===== src/rtl/board_input_pkg.sv =====
// board_input_pkg: register offsets, input counts and event bit indices shared by board_input_port
package board_input_pkg;
  localparam int NUM_SW = 10;
  localparam int NUM_KEY = 4;
  localparam int NUM_IN = NUM_SW + NUM_KEY;
  localparam logic [3:0] OFF_SW = 4'h0;
  localparam logic [3:0] OFF_KEY = 4'h4;
  localparam logic [3:0] OFF_EVENT = 4'h8;
  localparam logic [3:0] OFF_CTRL = 4'hC;
  localparam int EV_KEY0 = 0;
  localparam int EV_SW0 = NUM_KEY;
endpackage


===== src/rtl/board_input_debounce.sv =====
// board_input_debounce: one-bit synchronizer, debounce counter and stable flop with combinational change pulse (clk, rst, din -> stable, change)
module board_input_debounce #(
  parameter int DEBOUNCE_CYCLES = 50000,
  parameter int SYNC_STAGES = 2
) (
  input  logic clk,
  input  logic rst,
  input  logic din,
  output logic stable,
  output logic change
);
  localparam int CW = $clog2(DEBOUNCE_CYCLES);
  logic [SYNC_STAGES-1:0] sync;
  logic [CW-1:0] count;
  logic synced;
  assign synced = sync[SYNC_STAGES-1];
  assign change = (synced != stable) && (count == CW'(DEBOUNCE_CYCLES - 1));
  always_ff @(posedge clk) begin
    if (rst) begin
      sync <= '0;
      stable <= 1'b0;
      count <= '0;
    end else begin
      sync <= {sync[SYNC_STAGES-2:0], din};
      stable <= change ? synced : stable;
      count <= (synced == stable || change) ? '0 : count + 1'b1;
    end
  end
endmodule


===== src/rtl/board_input_port.sv =====
// board_input_port: debounced SW/KEY input peripheral with SW/KEY/EVENT(W1C)/CTRL word registers; oIrq exists only with BOARD_INPUT_IRQ_EN
module board_input_port
  import board_input_pkg::*;
#(
  parameter logic [31:0] BASE_ADDR = 32'hFF20_0000,
  parameter int DEBOUNCE_CYCLES = 50000,
  parameter int SYNC_STAGES = 2
) (
  input  logic        clockCPU,
  input  logic        reset,
  input  logic [9:0]  iSW,
  input  logic [3:0]  iKEY,
  input  logic [31:0] iAddress,
  input  logic        iReadEnable,
  input  logic        iWriteEnable,
  input  logic [31:0] iWriteData,
  output logic [31:0] oReadData
`ifdef BOARD_INPUT_IRQ_EN
  ,
  output logic        oIrq
`endif
);
  logic [NUM_IN-1:0] raw, stable, change, ev, w1c, flags, mask;
  logic hit;
  logic [31:0] rd;
  logic unused_wdata;
  assign raw = {iSW, ~iKEY};
  assign unused_wdata = ^iWriteData[31:NUM_IN];
  for (genvar i = 0; i < NUM_IN; i++) begin : g_db
    board_input_debounce #(
      .DEBOUNCE_CYCLES(DEBOUNCE_CYCLES),
      .SYNC_STAGES(SYNC_STAGES)
    ) u_db (
      .clk(clockCPU),
      .rst(reset),
      .din(raw[i]),
      .stable(stable[i]),
      .change(change[i])
    );
  end
  always_comb begin
    hit = (iAddress[31:4] == BASE_ADDR[31:4]) && (iAddress[1:0] == 2'b00);
    ev = {change[NUM_IN-1:EV_SW0], change[EV_SW0-1:EV_KEY0] & ~stable[EV_SW0-1:EV_KEY0]};
    w1c = (iWriteEnable && hit && iAddress[3:0] == OFF_EVENT) ? iWriteData[NUM_IN-1:0] : '0;
    rd = (iAddress[3:0] == OFF_SW) ? 32'(stable[NUM_IN-1:EV_SW0]) :
         (iAddress[3:0] == OFF_KEY) ? 32'(stable[EV_SW0-1:EV_KEY0]) :
         (iAddress[3:0] == OFF_EVENT) ? 32'(flags) : 32'(mask);
  end
  always_ff @(posedge clockCPU) begin
    if (reset) begin
      flags <= '0;
      mask <= '0;
      oReadData <= '0;
    end else begin
      flags <= (flags & ~w1c) | ev;
      mask <= (iWriteEnable && hit && iAddress[3:0] == OFF_CTRL) ? iWriteData[NUM_IN-1:0] : mask;
      oReadData <= (iReadEnable && hit) ? rd : '0;
    end
  end
`ifdef BOARD_INPUT_IRQ_EN
  always_ff @(posedge clockCPU) oIrq <= reset ? 1'b0 : |(flags & mask);
`endif
endmodule

===== config.mk =====
export PLATFORM = asap7
export DESIGN_NAME = board_input_port
export DESIGN_NICKNAME = d
export VERILOG_FILES = /design/src/rtl/board_input_pkg.sv /design/src/rtl/board_input_debounce.sv /design/src/rtl/board_input_port.sv
export SDC_FILE = /design/constraint.sdc
export NUM_CORES = 1
export LEC_CHECK = 0
export BUFFER_PORTS_ARGS = -buffer_cell BUFx2_ASAP7_75t_R
export CAP_MARGIN = 10
export CORE_MARGIN = 3
export CORE_UTILIZATION = 30
export CORNER = TC
export CTS_BUF_LIST = BUFx4_ASAP7_75t_R
export CTS_CLUSTER_SIZE = 10
export DETAILED_ROUTE_END_ITERATION = 7
export PLACE_DENSITY = 0.52
export SETUP_SLACK_MARGIN = 10.0
export SYNTH_ARGS = -nofsm -noshare
export SYNTH_HDL_FRONTEND = slang
export SYNTH_SLANG_ARGS = --single-unit

===== constraint.sdc =====
# times in ps, capacitances in fF
create_clock -name clockCPU -period 712 [get_ports clockCPU]
set_clock_uncertainty 15 [all_clocks]
set_input_delay 35.6 -clock clockCPU [delete_from_list [all_inputs] [get_ports clockCPU]]
set_output_delay 35.6 -clock clockCPU [all_outputs]
set_load 2 [all_outputs]

* Word level (Yosys, flattened, before mapping) *
Cells that the tools add are included.
Widths: inputs -> output; s select.

word-level totals
  register bits after elaboration = 308
  output and inout bits = 32
  word-level logic and storage cells = 168

operators by class
  bitwise logic cells = 7
  eq/ne operators = 46
  add/sub/neg operators = 14
  reduce and logical (&&, ||, !) cells = 51
  muxes and demuxes = 4

operators by type and width
  cell                   number
  $add 16x1->16 const B  14
  $eq 16x16->1 const B   14
  $reduce_or 2->1        15
  $eq 28x28->1 const B   1
  $mux 14                2
  $mux 10                2
  $logic_and 1x1->1      19
  $and 14x14->14         1
  $eq 1x1->1             14
  $logic_or 1x1->1       14
  $ne 1x1->1             14
  $not 14->14            1
  $or 14x14->14          1
  $eq 4x4->1 const B     2
  $not 4->4              2
  $and 4x4->4            1
  $eq 4x3->1 const B     1
  $logic_not 4->1        1
  $reduce_or 4->1        1
  $logic_not 2->1        1
  $not 1->1              1

* Logic depth before layout (Yosys ltp) *
Gate-level depths: netlist of the first run.

  depth after elaboration = 8
  gate-level depth with buffers = 8
  gate-level depth less buffers = 5

* By module *
Synthesis of the first run repeated with hierarchy kept, for this count alone.

second synthesis, totals
  cells, all modules = 1657
  area total of the unflattened synthesis = 223.497 um^2

modules (own cells, without submodules)
  module                cells each  sequential area each (um^2)  area an instance (um^2)  instances
  board_input_debounce  99          5.540                        13.603                   14
  board_input_port      271         12.247                       33.053                   1

* Least setup slack after synthesis of the first run *
Ideal clock, no wire load.

  path type = flip-flop to flip-flop
  from = register g_db[9].u_db.count[0]
  to = register g_db[9].u_db.count[15]
  clock period less this slack = 326.6 ps
  data arrival time = 296.6 ps
  required time = 682.0 ps
  stages on the path, launching flop included = 6
  setup slack = 385.4 ps
  path buffers = 0
  cell sequence = DFFHQNx1 OR5x1 OR5x1 OR5x1 XOR2x2 AND2x4

on the way
  word-level cells in the longest chain between the ends = 4
  elaborated cells between the ends (all ways) = 5
  classes of those cells = 1 x add/sub; 1 x eq/ne; 3 x reduce/logical

RTL lines
  item                                                                   RTL line                    text
  from (decl)                                                            board_input_debounce.sv:14  logic [CW-1:0] count;
  from (signal assigned)                                                 board_input_debounce.sv:26  count <= (synced == stable || change) ? '0 : count + 1'b1;
  parallel branches: the longest is 4 deep, another holds $add 16x1->16  --

Several ways; the timed one is not identified.
A chain may end at the register's enable or synchronous reset.

* Final worst setup path of the first run *
Ends and elaborated chain as after synthesis.

==> flow_summary.html, run 1 <==
<table>
<tr><th>Metric</th><th>Value</th></tr>
<tr><th colspan="2">Floorplan</th></tr>
<tr><td>Std-Cell Core Area</td><td>635.9 um2</td></tr>
<tr><td>Die span in y</td><td>31.39 um</td></tr>
<tr><td>Die Area</td><td>985.6 um2</td></tr>
<tr><td>Initial core utilization</td><td>a little under a third</td></tr>
<tr><td>Die X</td><td>31.39 um</td></tr>
<tr><td>Number of placed I/O pins</td><td>114</td></tr>
<tr><td>Floorplan row count</td><td>93</td></tr>
<tr><th colspan="2">Drt</th></tr>
<tr><td>Initial DRC Count</td><td>264</td></tr>
<tr><td>DRC errors left</td><td>0</td></tr>
<tr><td>Drt via density</td><td>6.625</td></tr>
<tr><td>Vias</td><td>12750</td></tr>
<tr><td>Routed length on M2</td><td>~1600 um</td></tr>
<tr><td>ANT nets after route</td><td>0</td></tr>
<tr><td>M4 WL</td><td>269 um</td></tr>
<tr><td>Post-detailed-route wirelength per cell</td><td>between 1.5 and 2 um</td></tr>
<tr><td>1st-pass router iterations</td><td>4</td></tr>
<tr><td>M3 WL</td><td>1651 um</td></tr>
<tr><td>Aggregate routed wire length</td><td>roughly 3700 um</td></tr>
<tr><th colspan="2">Cells and area</th></tr>
<tr><td>Count of inserted antenna diode cells</td><td>0</td></tr>
<tr><td>Signed area change from the synthesized netlist to the final layout</td><td>14.47%</td></tr>
<tr><td>Non-filler instance count after layout</td><td>1924</td></tr>
<tr><td>Final Cell Area</td><td>221.5 um2</td></tr>
<tr><td>Final-layout fill cell count</td><td>3071</td></tr>
<tr><td>Footprint of the flip-flops and latches</td><td>approximately 90 um2</td></tr>
<tr><td>Area occupied by multi-input gates</td><td>about 94 um2</td></tr>
<tr><td>Share of final-layout standard cells stronger than drive strength 1</td><td>33.18%</td></tr>
<tr><td>Net count reported at finish</td><td>approximately 1700</td></tr>
<tr><th colspan="2">Clocking</th></tr>
<tr><td>Number of buffers created by CTS</td><td>56</td></tr>
<tr><td>CTS sink count</td><td>308</td></tr>
<tr><td>Clock-pin slew on the worst setup and hold paths</td><td>19 ps</td></tr>
<tr><td>Htree depth</td><td>2</td></tr>
<tr><td>CTS tree</td><td>done</td></tr>
<tr><td>Max Root-Sink Buffers</td><td>3</td></tr>
<tr><td>Clock tree root buffer cell</td><td>BUFx4_ASAP7_75t_R</td></tr>
<tr><td>Worst skew pair latency</td><td>104 ps</td></tr>
<tr><th colspan="2">Setup path</th></tr>
<tr><td>Required time of the worst setup path</td><td>788 ps</td></tr>
<tr><td>Worst-path maximum fanout</td><td>6</td></tr>
<tr><td>Data arrival time of the worst path</td><td>420 ps</td></tr>
<tr><td>Critical path endpoint category</td><td>register</td></tr>
<tr><td>Classification of the worst setup path</td><td>register to register</td></tr>
<tr><td>Kind of launch point of the worst setup path</td><td>register</td></tr>
<tr><th colspan="2">Timing</th></tr>
<tr><td>Max Slew Vio Count</td><td>0</td></tr>
<tr><td>Post-Route Hold Slack</td><td>~8 ps</td></tr>
<tr><td>Final Hold Fails</td><td>0</td></tr>
<tr><td>Final worst path period need</td><td>343.9 ps</td></tr>
<tr><td>Transition time at the pin with the least slew margin</td><td>around 210 ps</td></tr>
<tr><td>Peak clock frequency supported by timing</td><td>2.908 GHz</td></tr>
<tr><td>Final setup TNS</td><td>0 ps</td></tr>
<tr><td>Count of endpoints failing setup in the final report</td><td>0</td></tr>
<tr><td>Part of the cycle the worst path needs</td><td>a little under 50%</td></tr>
<tr><td>Worst slew margin relative to its limit</td><td>34.27%</td></tr>
<tr><td>Setup repair after global routing missed its margin</td><td>false</td></tr>
<tr><th colspan="2">Place</th></tr>
<tr><td>Post-detail-place hpwl</td><td>2584 um</td></tr>
<tr><td>Area of placed instances</td><td>202.1 um2</td></tr>
<tr><td>Port Buffer Count</td><td>77</td></tr>
<tr><td>Placer congestion estimate</td><td>about 0.53</td></tr>
<tr><td>Placed cell count</td><td>1688</td></tr>
<tr><th colspan="2">Synthesis</th></tr>
<tr><td>Number of instances in the synthesized netlist</td><td>1423</td></tr>
<tr><td>Largest cells by area after synthesis</td><td>DFFHQNx1_ASAP7_75t_R 46%, AND3x1_ASAP7_75t_R 8.5%, NAND2x1_ASAP7_75t_R 7.9%, OR4x1_ASAP7_75t_R 4.2%, XOR2x2_ASAP7_75t_R 4.1%</td></tr>
<tr><td>Yosys warning total</td><td>1</td></tr>
<tr><td>Count of unique library cells instantiated by Yosys</td><td>33</td></tr>
<tr><td>Post-synthesis sequential element count</td><td>between 300 and 400</td></tr>
<tr><td>Top cell type's share of synthesized area</td><td>46.42%</td></tr>
<tr><td>Post-Syn Area</td><td>193.5 um2</td></tr>
<tr><td>Largest area contributor in the netlist</td><td>DFFHQNx1_ASAP7_75t_R</td></tr>
<tr><td>Portion of the post-synthesis area used by sequential elements</td><td>46.42%</td></tr>
<tr><td>Post-synthesis average cell area</td><td>0.1360 um2</td></tr>
<tr><th colspan="2">Power</th></tr>
<tr><td>Peak supply drop</td><td>0.0009348 V</td></tr>
<tr><td>Lkg Pwr</td><td>197.7 nW</td></tr>
<tr><td>P per Cell Area</td><td>around 4300 nW/um2</td></tr>
<tr><th colspan="2">Job</th></tr>
<tr><td>Maximum capacitance violations</td><td>0</td></tr>
<tr><th colspan="2">Global route</th></tr>
<tr><td>Pin count of the biggest net entering global routing</td><td>39</td></tr>
<tr><td>Global-route wire length before repair</td><td>between 5000 and 6000 um</td></tr>
<tr><td>Number of global-route vias before repair</td><td>12200</td></tr>
<tr><td>Total routing usage reported by global routing</td><td>4.453%</td></tr>
<tr><td>Total congestion overflow after global routing</td><td>0</td></tr>
<tr><th colspan="2">Worst hold path</th></tr>
<tr><td>Class of the tightest hold or removal check</td><td>input pin to register</td></tr>
<tr><th colspan="2">Status</th></tr>
<tr><td>Outcome</td><td>finished, final reports clean</td></tr>
</table>
-- final cells by class --
type	count	share of cell area, %
multi-input cells	951	42.66
repair buffers	214	7.064
well taps	233	3.068
inverters	98	1.949
tie cells	18	0.3555
clock buffers	84	3.871
clock inverters	18	0.4806
flip-flops and latches	308	40.56
-- path summary, 6_finish.rpt --
| kind | start | endpoint | slack [ps] | cells after the start |
|---|---|---|---|---|
| max | g_db[9].u_db.count[0]$_SDFF_PP0_ | g_db[9].u_db.count[15]$_SDFF_PP0_ | 368 | 5 |
| min | iAddress[0] | oReadData[13]$_SDFF_PP0_ | 8 | 4 |
| max reg2reg | g_db[9].u_db.count[0]$_SDFF_PP0_ | g_db[9].u_db.count[15]$_SDFF_PP0_ | 368 | 5 |
| min reg2reg | g_db[6].u_db.sync[0]$_SDFF_PP0_ | g_db[6].u_db.sync[1]$_SDFF_PP0_ | 32 | 1 |
-- synth_stat cells --
cell                  number
OA211x2_ASAP7_75t_R       31
AO31x2_ASAP7_75t_R         5
XNOR2x1_ASAP7_75t_R        1
AND5x1_ASAP7_75t_R        22
NOR2x1_ASAP7_75t_R        51
XNOR2x2_ASAP7_75t_R       14
BUFx2_ASAP7_75t_R         62
AND3x2_ASAP7_75t_R         1
OR5x1_ASAP7_75t_R         20
OA21x2_ASAP7_75t_R        10
AND3x1_ASAP7_75t_R       187
OR4x1_ASAP7_75t_R         79
AOI211x1_ASAP7_75t_R       5
AND2x4_ASAP7_75t_R         1
TIELOx1_ASAP7_75t_R        1
BUFx3_ASAP7_75t_R          2
INVx1_ASAP7_75t_R         97
BUFx6f_ASAP7_75t_R         1
OR4x2_ASAP7_75t_R          1
AND4x1_ASAP7_75t_R        20
AO21x1_ASAP7_75t_R        16
NAND2x1_ASAP7_75t_R      175
NAND3x1_ASAP7_75t_R        1
XOR2x2_ASAP7_75t_R        49
AND2x2_ASAP7_75t_R        72
INVx2_ASAP7_75t_R          1
OR2x2_ASAP7_75t_R         59
DFFHQNx1_ASAP7_75t_R     308
AO32x1_ASAP7_75t_R         1
OAI21x1_ASAP7_75t_R       39
NOR3x1_ASAP7_75t_R         3
AOI21x1_ASAP7_75t_R        5
OR3x1_ASAP7_75t_R         83
-- per-stage QoR --
step	setup WS [ps]	utilization [%]	power, W
after detailed placement	319.2	31.77	0.0005620
final	368.1	34.82	0.0009611
after CTS	367.5	34.79	0.0009710
after global routing	357.1	34.82	0.0009925
after floorplan	385.4	-	0.0005548
after global placement	318.5	31.77	0.0005620
-- cells in the final DEF, fill, tap and decap left out, types with 51 or more instances in the layout --
master,netlist,layout
BUFx4_ASAP7_75t_R,0,84
INVx1_ASAP7_75t_R,97,96
BUFx2_ASAP7_75t_R,62,211
NOR2x1_ASAP7_75t_R,51,51
NAND2x1_ASAP7_75t_R,175,175
OR4x1_ASAP7_75t_R,79,79
OR2x2_ASAP7_75t_R,59,59
OR3x1_ASAP7_75t_R,83,83
AND2x2_ASAP7_75t_R,72,72
AND3x1_ASAP7_75t_R,187,187
DFFHQNx1_ASAP7_75t_R,308,308
-- sequential cells by signal, indices dropped and copies added (netlist names) --
register          flops
g_db.u_db.stable     14
flags                14
g_db.u_db.sync       28
g_db.u_db.count     224
mask                 14
oReadData            14
-- per-layer routing --
layer  vias up  share of wire [%]  track usage, %
M7           -                  0               0
M6           0                  0               0
M2        6846                 43           10.21
M4         136                7.2           1.730
M3         434                 44           8.101
M5           0                5.8           1.808
M1        5331                  -               -
-- power breakdown --
group | switching, W | total (W) | internal [W]
logic | 0.0000183 | 0.0000371 | 0.0000187
registers | 0.00000241 | 0.000517 | 0.000514
clock network | 0.000193 | 0.000407 | 0.000214
total | 0.000214 | 0.000961 | 0.000747
-- repair_timing --
action                                 4_1_cts  5_1_grt
hold buffers                               131        3
endpoints found under the hold margin       54        3
setup buffers                                0        0
gates resized for setup                      0        0
-- cells by family after synthesis --
kind of cell	synth area share, %
AOI/OAI and AO/OA	6.888
and+or+nand+nor	36.63
other	0.02261
xor gates and xnor gates	5.313
buffers and inverters	4.725
DFF	46.42
-- worst max-delay path, stage by stage (launching register included) --
cell                  delay [ps]
DFFHQNx1_ASAP7_75t_R          68
OR5x1_ASAP7_75t_R             63
OR5x1_ASAP7_75t_R             70
OR5x1_ASAP7_75t_R             58
XOR2x2_ASAP7_75t_R            38
AND2x4_ASAP7_75t_R            18
(Power assumes the default switching activity.)
==> run 2, diff against run 1 <==
--- a/config.mk
+++ b/config.mk
@@ -5,6 +5,7 @@
 export SDC_FILE = /design/constraint.sdc
 export NUM_CORES = 1
 export LEC_CHECK = 0
+export ABC_AREA = 1
 export BUFFER_PORTS_ARGS = -buffer_cell BUFx2_ASAP7_75t_R
 export CAP_MARGIN = 10
 export CORE_MARGIN = 3
@@ -13,7 +14,7 @@
 export CTS_BUF_LIST = BUFx4_ASAP7_75t_R
 export CTS_CLUSTER_SIZE = 10
 export DETAILED_ROUTE_END_ITERATION = 7
-export PLACE_DENSITY = 0.52
+export PLACE_DENSITY = 0.51
 export SETUP_SLACK_MARGIN = 10.0
 export SYNTH_ARGS = -nofsm -noshare
 export SYNTH_HDL_FRONTEND = slang
==> constraint.sdc (replaced) <==
# times in ps, capacitances in fF
create_clock -name clockCPU -period 349 [get_ports clockCPU]
set_clock_uncertainty 15 [all_clocks]
set_input_delay 17.45 -clock clockCPU [delete_from_list [all_inputs] [get_ports clockCPU]]
set_output_delay 17.45 -clock clockCPU [all_outputs]
set_load 2 [all_outputs]
==> run 2 against run 1 <==
Net effect:
- register-to-register slack worse by 330 ps
- fmax is 12% higher
- first-iteration DRC count is 27% lower
- hold slack better by 2.8 ps
- critical path type unchanged
- largest cell class unchanged
==> flow_summary.html, run 2 <==
<table>
<tr><th>Metric</th><th>Value</th></tr>
<tr><th colspan="2">Status</th></tr>
<tr><td>Outcome</td><td>finished, final reports clean</td></tr>
<tr><th colspan="2">Clocking</th></tr>
<tr><td>Clock tree root buffer cell</td><td>BUFx4_ASAP7_75t_R</td></tr>
<tr><td>Max Root-Sink Buffers</td><td>3</td></tr>
<tr><td>Htree depth</td><td>2</td></tr>
<tr><td>CTS tree</td><td>done</td></tr>
<tr><td>CTS sink count</td><td>around 310</td></tr>
<tr><td>Number of buffers created by CTS</td><td>55</td></tr>
<tr><td>Clock-pin slew on the worst setup and hold paths</td><td>20 ps</td></tr>
<tr><td>Worst skew pair latency</td><td>103 ps</td></tr>
<tr><th colspan="2">Setup path</th></tr>
<tr><td>Worst-path maximum fanout</td><td>8</td></tr>
<tr><td>Required time of the worst setup path</td><td>423 ps</td></tr>
<tr><td>Critical path endpoint category</td><td>register</td></tr>
<tr><td>Kind of launch point of the worst setup path</td><td>register</td></tr>
<tr><td>Critical-path cell with the highest stage delay</td><td>DFFHQNx1_ASAP7_75t_R</td></tr>
<tr><td>Data arrival time of the worst path</td><td>380 ps</td></tr>
<tr><td>Classification of the worst setup path</td><td>register to register</td></tr>
<tr><td>Cell Chain, Critical Path</td><td>NOR2x1 -&gt; AND3x1 -&gt; NAND2x1 -&gt; NOR2x1 -&gt; AOI21x1 -&gt; BUFx3 -&gt; OAI21x1 -&gt; AOI21x1</td></tr>
<tr><td>Delay of the slowest critical-path stage</td><td>72 ps</td></tr>
<tr><td>Number of cells on the worst reg-to-reg path</td><td>8</td></tr>
<tr><th colspan="2">Timing</th></tr>
<tr><td>Final Hold Fails</td><td>0</td></tr>
<tr><td>Final worst path period need</td><td>306.2 ps</td></tr>
<tr><td>Count of endpoints failing setup in the final report</td><td>0</td></tr>
<tr><td>Setup repair after global routing missed its margin</td><td>false</td></tr>
<tr><td>Transition time at the pin with the least slew margin</td><td>185.7 ps</td></tr>
<tr><td>Post-Route Hold Slack</td><td>approximately 11 ps</td></tr>
<tr><td>Part of the cycle the worst path needs</td><td>87.73%</td></tr>
<tr><td>Peak clock frequency supported by timing</td><td>3.266 GHz</td></tr>
<tr><td>Max Slew Vio Count</td><td>0</td></tr>
<tr><td>Worst slew margin relative to its limit</td><td>a little over two fifths</td></tr>
<tr><td>Final setup TNS</td><td>0 ps</td></tr>
<tr><th colspan="2">Cells and area</th></tr>
<tr><td>Max FFs per register</td><td>between 200 and 250</td></tr>
<tr><td>Net count reported at finish</td><td>between 2000 and 2500</td></tr>
<tr><td>Commonest cells after routing, fill and taps aside</td><td>312 x BUFx2_ASAP7_75t_R, 308 x DFFHQNx1_ASAP7_75t_R, 294 x INVx1_ASAP7_75t_R</td></tr>
<tr><td>Count of inserted antenna diode cells</td><td>0</td></tr>
<tr><td>Top flop regs</td><td>g_db.u_db.count x224, g_db.u_db.sync x28</td></tr>
<tr><td>Most common library cell in the layout ignoring fill and taps</td><td>BUFx2_ASAP7_75t_R</td></tr>
<tr><td>Signed area change from the synthesized netlist to the final layout</td><td>16.46%</td></tr>
<tr><td>Most flops, register</td><td>g_db.u_db.count</td></tr>
<tr><td>Non-filler instance count after layout</td><td>2385</td></tr>
<tr><td>Final Cell Area</td><td>260.4 um2</td></tr>
<tr><td>Share of final-layout standard cells stronger than drive strength 1</td><td>28.91%</td></tr>
<tr><th colspan="2">Global route</th></tr>
<tr><td>M3 Use GR</td><td>8.679%</td></tr>
<tr><td>Pin count of the biggest net entering global routing</td><td>36</td></tr>
<tr><td>Number of global-route vias before repair</td><td>14140</td></tr>
<tr><td>Total routing usage reported by global routing</td><td>around 4.6%</td></tr>
<tr><td>M2 Usage GRT</td><td>10.90%</td></tr>
<tr><td>Global-route wire length before repair</td><td>6798 um</td></tr>
<tr><td>Total congestion overflow after global routing</td><td>0</td></tr>
<tr><td>Layer with the highest usage</td><td>M2</td></tr>
<tr><td>M4 Track Usage GR</td><td>1.238%</td></tr>
<tr><th colspan="2">Synthesis</th></tr>
<tr><td>Count of unique library cells instantiated by Yosys</td><td>42</td></tr>
<tr><td>Dominant register cell in the synthesized netlist</td><td>DFFHQNx1_ASAP7_75t_R</td></tr>
<tr><td>Largest area contributor in the netlist</td><td>DFFHQNx1_ASAP7_75t_R</td></tr>
<tr><td>Post-synthesis average cell area</td><td>0.1278 um2</td></tr>
<tr><td>Post-Syn Area</td><td>around 220 um2</td></tr>
<tr><td>Leading cell type by number of instances after synthesis</td><td>DFFHQNx1_ASAP7_75t_R</td></tr>
<tr><td>Largest cells by area after synthesis</td><td>DFFHQNx1_ASAP7_75t_R 40%, NOR2x1_ASAP7_75t_R 7.1%, NAND2x1_ASAP7_75t_R 6.7%, INVx1_ASAP7_75t_R 5.8%, AND3x1_ASAP7_75t_R 5.5%</td></tr>
<tr><td>Post-synthesis sequential element count</td><td>308</td></tr>
<tr><td>Top cell type's share of synthesized area</td><td>between 40% and 50%</td></tr>
<tr><td>Yosys warning total</td><td>1</td></tr>
<tr><td>Portion of the post-synthesis area used by sequential elements</td><td>between 40% and 50%</td></tr>
<tr><td>Number of instances in the synthesized netlist</td><td>1750</td></tr>
<tr><td>Leading post-synthesis cells by instance count</td><td>308 x DFFHQNx1_ASAP7_75t_R, 294 x INVx1_ASAP7_75t_R, 181 x NOR2x1_ASAP7_75t_R</td></tr>
<tr><td>Share of async-settable or async-resettable flops after synthesis</td><td>0%</td></tr>
<tr><th colspan="2">Job</th></tr>
<tr><td>Maximum capacitance violations</td><td>0</td></tr>
<tr><th colspan="2">Drt</th></tr>
<tr><td>DRC errors left</td><td>0</td></tr>
<tr><td>Initial DRC Count</td><td>192</td></tr>
<tr><td>Aggregate routed wire length</td><td>4227 um</td></tr>
<tr><td>ANT nets after route</td><td>0</td></tr>
<tr><td>Drt via density</td><td>6.068</td></tr>
<tr><td>Vias</td><td>around 14000</td></tr>
<tr><td>1st-pass router iterations</td><td>3</td></tr>
<tr><td>Post-detailed-route wirelength per cell</td><td>1.772 um</td></tr>
<tr><th colspan="2">Floorplan</th></tr>
<tr><td>Number of placed I/O pins</td><td>114</td></tr>
<tr><td>Std-Cell Core Area</td><td>736.3 um2</td></tr>
<tr><td>Die Area</td><td>1109 um2</td></tr>
<tr><td>Floorplan row count</td><td>100</td></tr>
<tr><td>Initial core utilization</td><td>30.37%</td></tr>
<tr><td>Die span in y</td><td>~33 um</td></tr>
<tr><td>Die X</td><td>33.30 um</td></tr>
<tr><th colspan="2">Place</th></tr>
<tr><td>Placer congestion estimate</td><td>0.5236</td></tr>
<tr><td>Post-detail-place hpwl</td><td>3092 um</td></tr>
<tr><td>Placed cell count</td><td>2061</td></tr>
<tr><td>Port Buffer Count</td><td>77</td></tr>
<tr><td>Area of placed instances</td><td>234.6 um2</td></tr>
<tr><th colspan="2">Worst hold path</th></tr>
<tr><td>Class of the tightest hold or removal check</td><td>input pin to register</td></tr>
<tr><td>Worst hold path depth</td><td>7</td></tr>
<tr><th colspan="2">Power</th></tr>
<tr><td>P per Cell Area</td><td>about 7500 nW/um2</td></tr>
<tr><td>Peak supply drop</td><td>0.002368 V</td></tr>
<tr><td>Overall Power</td><td>~0.002 W</td></tr>
<tr><td>Lkg Pwr</td><td>220.1 nW</td></tr>
</table>
[run 2: repair_timing]
item / in CTS / in global routing
gates resized for setup: 0 / 0
endpoints found under the setup margin: 0 / 0
hold buffers: 234 / 2
endpoints found under the hold margin: 80 / 2
setup buffers: 0 / 0
[run 2: path summary, 6_finish.rpt]
path / from / endpoint / slack [ps]
setup / recovery: g_db[2].u_db.count[8]$_SDFF_PP0_ / g_db[2].u_db.count[12]$_SDFF_PP0_ / 43
hold reg to reg: g_db[8].u_db.sync[0]$_SDFF_PP0_ / g_db[8].u_db.sync[1]$_SDFF_PP0_ / 31
hold / removal: iAddress[10] / oReadData[7]$_SDFF_PP0_ / 11
setup reg to reg: g_db[2].u_db.count[8]$_SDFF_PP0_ / g_db[2].u_db.count[12]$_SDFF_PP0_ / 43
[run 2: worst max-delay path: cells and delay by family (launching register included)]
family                 cells  cell delay, ps
and+or+nand+nor            4              95
DFF                        1              72
buffers and inverters      1              38
AOI/OAI and AO/OA          3              68
[run 2: logic make-up after synthesis]
| group | count (synthesis) | share of synthesized area, % |
|---|---|---|
| compound gates | 274 | 13.66 |
| xor+xnor | 29 | 2.080 |
| buf+inv | 355 | 8.013 |
| flops | 308 | 40.16 |
| other cells | 1 | 0.01956 |
| simple gates | 783 | 36.07 |
[run 2: final cells by class]
type                            instances  area [um2]
Fill cell                            3637       475.9
Inverter                              301       13.31
Sequential cell                       308       89.81
Tap cell                              251       7.319
Clock inverter                          8      0.4811
Clock buffer                           80       8.165
Multi-Input combinational cell       1086       115.9
Timing Repair Buffer                  333       24.70
Tie cell                               18      0.7873
[run 2: where the power goes]
| part | internal [W] | total [W] | leakage [nW] | switching [W] |
|---|---|---|---|---|
| combinational | 0.0000517 | 0.000103 | 143 | 0.0000515 |
| clock | 0.000410 | 0.000791 | 9.98 | 0.000381 |
| sequential | 0.00105 | 0.00105 | 67.6 | 0.00000455 |
[run 2: layer usage]
layer  share of wire, %  wire length [um]
M7                    0                 0
M4                  5.9               248
M3                   46              1928
M6                    0                 0
M2                   44              1876
M5                  4.1               174
[run 2: metrics by stage]
step | setup slack [ps] | util, %
final | 42.81 | 35.37
after global routing | 27.81 | 35.37
after CTS | 42.79 | 35.35
after detailed placement | 40.73 | 31.86
after global placement | 43.75 | 31.86
after floorplan | 69.48 | -
==> run 3, diff against run 2 <==
--- a/config.mk
+++ b/config.mk
@@ -11,7 +11,6 @@
 export CORE_MARGIN = 3
 export CORE_UTILIZATION = 30
 export CORNER = TC
-export CTS_BUF_LIST = BUFx4_ASAP7_75t_R
 export CTS_CLUSTER_SIZE = 10
 export DETAILED_ROUTE_END_ITERATION = 7
 export PLACE_DENSITY = 0.51
==> run 3 against run 2 <==
Net effect:
- sequential share of layout area is 0.089 points higher
- die area stayed put
- sequential power hardly changed
- design area is 0.26% lower
- non-clock buffer count is 49 lower
- total power is 17% higher
- clock power is 40% higher
==> flow_summary.html, run 3 (synthesized netlist as in run 2, its figures left out) <==
<table>
<tr><th>Metric</th><th>Value</th></tr>
<tr><th colspan="2">Status</th></tr>
<tr><td>Outcome</td><td>finished, final reports clean</td></tr>
<tr><th colspan="2">Place</th></tr>
<tr><td>Placer congestion estimate</td><td>0.5236</td></tr>
<tr><td>Port Buffer Count</td><td>77</td></tr>
<tr><td>Post-detail-place hpwl</td><td>3092 um</td></tr>
<tr><th colspan="2">Floorplan</th></tr>
<tr><td>Std-Cell Core Area</td><td>736.3 um2</td></tr>
<tr><td>Die Area</td><td>1109 um2</td></tr>
<tr><td>Die X</td><td>33.30 um</td></tr>
<tr><td>Initial core utilization</td><td>30.37%</td></tr>
<tr><td>Floorplan row count</td><td>100</td></tr>
<tr><td>Number of placed I/O pins</td><td>114</td></tr>
<tr><td>Die span in y</td><td>33.30 um</td></tr>
<tr><th colspan="2">Timing</th></tr>
<tr><td>Worst slew margin relative to its limit</td><td>41.99%</td></tr>
<tr><td>Final Hold Fails</td><td>0</td></tr>
<tr><td>Final worst path period need</td><td>306.6 ps</td></tr>
<tr><td>Max Slew Vio Count</td><td>0</td></tr>
<tr><td>Transition time at the pin with the least slew margin</td><td>185.6 ps</td></tr>
<tr><td>Setup repair after global routing missed its margin</td><td>false</td></tr>
<tr><td>Count of endpoints failing setup in the final report</td><td>0</td></tr>
<tr><td>Final setup TNS</td><td>0 ps</td></tr>
<tr><td>Part of the cycle the worst path needs</td><td>87.84%</td></tr>
<tr><td>Peak clock frequency supported by timing</td><td>3.262 GHz</td></tr>
<tr><th colspan="2">Clocking</th></tr>
<tr><td>Number of instances resized during post-cts repair</td><td>0</td></tr>
<tr><td>Clock-pin slew on the worst setup and hold paths</td><td>11 ps</td></tr>
<tr><td>CTS sink count</td><td>about 310</td></tr>
<tr><td>Htree depth</td><td>2</td></tr>
<tr><td>Number of buffers created by CTS</td><td>36</td></tr>
<tr><td>CTS tree</td><td>done</td></tr>
<tr><td>Max Root-Sink Buffers</td><td>3</td></tr>
<tr><td>Worst skew pair latency</td><td>92 ps</td></tr>
<tr><td>Clock tree root buffer cell</td><td>BUFx8_ASAP7_75t_R</td></tr>
<tr><th colspan="2">Job</th></tr>
<tr><td>Maximum capacitance violations</td><td>0</td></tr>
<tr><th colspan="2">Drt</th></tr>
<tr><td>Aggregate routed wire length</td><td>4143 um</td></tr>
<tr><td>Drt via density</td><td>6.166</td></tr>
<tr><td>1st-pass router iterations</td><td>3</td></tr>
<tr><td>Post-detailed-route wirelength per cell</td><td>about 1.8 um</td></tr>
<tr><td>ANT nets after route</td><td>0</td></tr>
<tr><td>Initial DRC Count</td><td>247</td></tr>
<tr><td>DRC errors left</td><td>0</td></tr>
<tr><td>Vias</td><td>around 14000</td></tr>
<tr><th colspan="2">Cells and area</th></tr>
<tr><td>Commonest cells after routing, fill and taps aside</td><td>308 x DFFHQNx1_ASAP7_75t_R, 294 x INVx1_ASAP7_75t_R, 263 x BUFx2_ASAP7_75t_R</td></tr>
<tr><td>Most common library cell in the layout ignoring fill and taps</td><td>DFFHQNx1_ASAP7_75t_R</td></tr>
<tr><td>Share of final-layout standard cells stronger than drive strength 1</td><td>between 20% and 30%</td></tr>
<tr><td>Count of inserted antenna diode cells</td><td>0</td></tr>
<tr><td>Top flop regs</td><td>g_db.u_db.count x224, g_db.u_db.sync x28</td></tr>
<tr><td>Signed area change from the synthesized netlist to the final layout</td><td>16.16%</td></tr>
<tr><td>Net count reported at finish</td><td>roughly 2100</td></tr>
<tr><td>Most flops, register</td><td>g_db.u_db.count</td></tr>
<tr><td>Max FFs per register</td><td>224</td></tr>
<tr><th colspan="2">Power</th></tr>
<tr><td>Peak supply drop</td><td>between 0.004 and 0.005 V</td></tr>
<tr><td>Design internal power</td><td>0.001790 W</td></tr>
<tr><td>Switching share of power</td><td>21.27%</td></tr>
<tr><td>Overall Power</td><td>0.002274 W</td></tr>
<tr><td>Switching power summed over all nets</td><td>0.0004837 W</td></tr>
<tr><td>Part of the power in combinational logic</td><td>4.2%</td></tr>
<tr><td>Lkg Pwr</td><td>roughly 220 nW</td></tr>
<tr><td>Portion of total power attributed to the clock network</td><td>48.9%</td></tr>
<tr><td>P per Cell Area</td><td>8755 nW/um2</td></tr>
<tr><td>Sequential cell fraction of total power</td><td>46.9%</td></tr>
<tr><th colspan="2">Worst hold path</th></tr>
<tr><td>Class of the tightest hold or removal check</td><td>input pin to register</td></tr>
<tr><td>Worst hold path depth</td><td>6</td></tr>
<tr><th colspan="2">Setup path</th></tr>
<tr><td>Beginning of the worst register-to-register path</td><td>g_db[2].u_db.count[8]$_SDFF_PP0_</td></tr>
<tr><td>Classification of the worst setup path</td><td>register to register</td></tr>
<tr><td>Number of cells on the worst reg-to-reg path</td><td>8</td></tr>
<tr><td>Critical Path Sink</td><td>g_db[2].u_db.count[12]$_SDFF_PP0_</td></tr>
<tr><td>Required time of the worst setup path</td><td>409 ps</td></tr>
<tr><td>Worst-path maximum fanout</td><td>8</td></tr>
<tr><td>Data arrival time of the worst path</td><td>around 370 ps</td></tr>
<tr><td>Kind of launch point of the worst setup path</td><td>register</td></tr>
<tr><td>Worst Setup SP</td><td>g_db[2].u_db.count[8]$_SDFF_PP0_</td></tr>
<tr><td>Crit Reg-Reg Endpoint</td><td>g_db[2].u_db.count[12]$_SDFF_PP0_</td></tr>
<tr><td>Critical path endpoint category</td><td>register</td></tr>
<tr><td>Setup slack of the worst register-to-register path</td><td>42 ps</td></tr>
<tr><th colspan="2">Global route</th></tr>
<tr><td>M2 Usage GRT</td><td>10.86%</td></tr>
<tr><td>Pin count of the biggest net entering global routing</td><td>36</td></tr>
<tr><td>Layer with the highest usage</td><td>M2</td></tr>
<tr><td>M3 Use GR</td><td>approximately 8.5%</td></tr>
<tr><td>Number of global-route vias before repair</td><td>13670</td></tr>
<tr><td>Global-route wire length before repair</td><td>6651 um</td></tr>
<tr><td>Total congestion overflow after global routing</td><td>0</td></tr>
<tr><td>Total routing usage reported by global routing</td><td>~4.5%</td></tr>
<tr><td>M4 Track Usage GR</td><td>under 10%</td></tr>
</table>
## run 3: changes by cell type in the layout (fill, tap and decap cells not counted), sizes merged
cell,before,now
BUF,413,322
INV,309,303
## run 3: power groups by stage
stage	logic [W]	registers (W)	clock network, W
4_1_cts	0.0000972	0.00107	0.00113
5_1_grt	0.000103	0.00107	0.00117
2_1_floorplan	0.0000511	0.00109	0
6_report	0.0000963	0.00107	0.00111
3_5_place_dp	0.0000692	0.00109	0
3_3_place_gp	0.0000689	0.00109	0
## run 3: layout make-up
| cell class | instances | area (um2) |
|---|---|---|
| Tie cell | 18 | 0.7873 |
| Clock buffer | 38 | 11.26 |
| Timing Repair Buffer | 284 | 21.13 |
| Tap cell | 251 | 7.319 |
| Fill cell | 3567 | 476.5 |
| Multi-Input combinational cell | 1086 | 115.9 |
| Inverter | 301 | 13.31 |
| Sequential cell | 308 | 89.81 |
| Clock inverter | 2 | 0.2916 |
## run 3: what timing repair did
| action | 4_1_cts | 5_1_grt |
|---|---|---|
| endpoints found under the setup margin | 0 | 0 |
| hold endpoints to repair | 76 | 1 |
| setup buffers | 0 | 0 |
| hold buffers | 186 | 1 |
## run 3: worst min-delay path by stage
| stage | startpoint | end | slack [ps] |
|---|---|---|---|
| 2_1_floorplan | iKEY[2] | g_db[2].u_db.sync[0]$_SDFF_PP0_ | -2 |
| 3_3_place_gp | iKEY[3] | g_db[3].u_db.sync[0]$_SDFF_PP0_ | 17 |
| 3_5_place_dp | iKEY[0] | g_db[0].u_db.sync[0]$_SDFF_PP0_ | 17 |
| 4_1_cts | iAddress[0] | oReadData[9]$_SDFF_PP0_ | 0.3 |
| 5_1_grt | iAddress[2] | oReadData[2]$_SDFF_PP0_ | 5 |
| 6_report | iAddress[0] | oReadData[9]$_SDFF_PP0_ | 6 |
## run 3: layer usage
layer  wire (um)  up-vias
M1             -     6096
M2          1849     7532
M3          1890      357
M4           250      118
M5           154        4
M6             0        0
M7             0        -
## run 3: worst max-delay path, stage by stage, from the launching register on
cell                  delay (ps)
DFFHQNx1_ASAP7_75t_R          69
NOR2x1_ASAP7_75t_R            31
AND3x1_ASAP7_75t_R            23
NAND2x1_ASAP7_75t_R           17
NOR2x1_ASAP7_75t_R            23
AOI21x1_ASAP7_75t_R           38
BUFx3_ASAP7_75t_R             39
OAI21x1_ASAP7_75t_R           16
AOI21x1_ASAP7_75t_R           15
## run 3: through the flow
step	instance area, um2	utilization, %	worst slack, ps	std cells	hold slack (ps)
3_3_place_gp	234.6	31.86	43.75	2061	16.82
6_report	259.8	35.28	42.43	2288	6.349
3_5_place_dp	234.6	31.86	40.73	2061	17.23
4_1_cts	259.7	35.27	43.22	2287	0.3134
5_1_grt	259.8	35.28	29.10	2288	5.175
2_1_floorplan	224.4	-	69.48	1767	-2.050
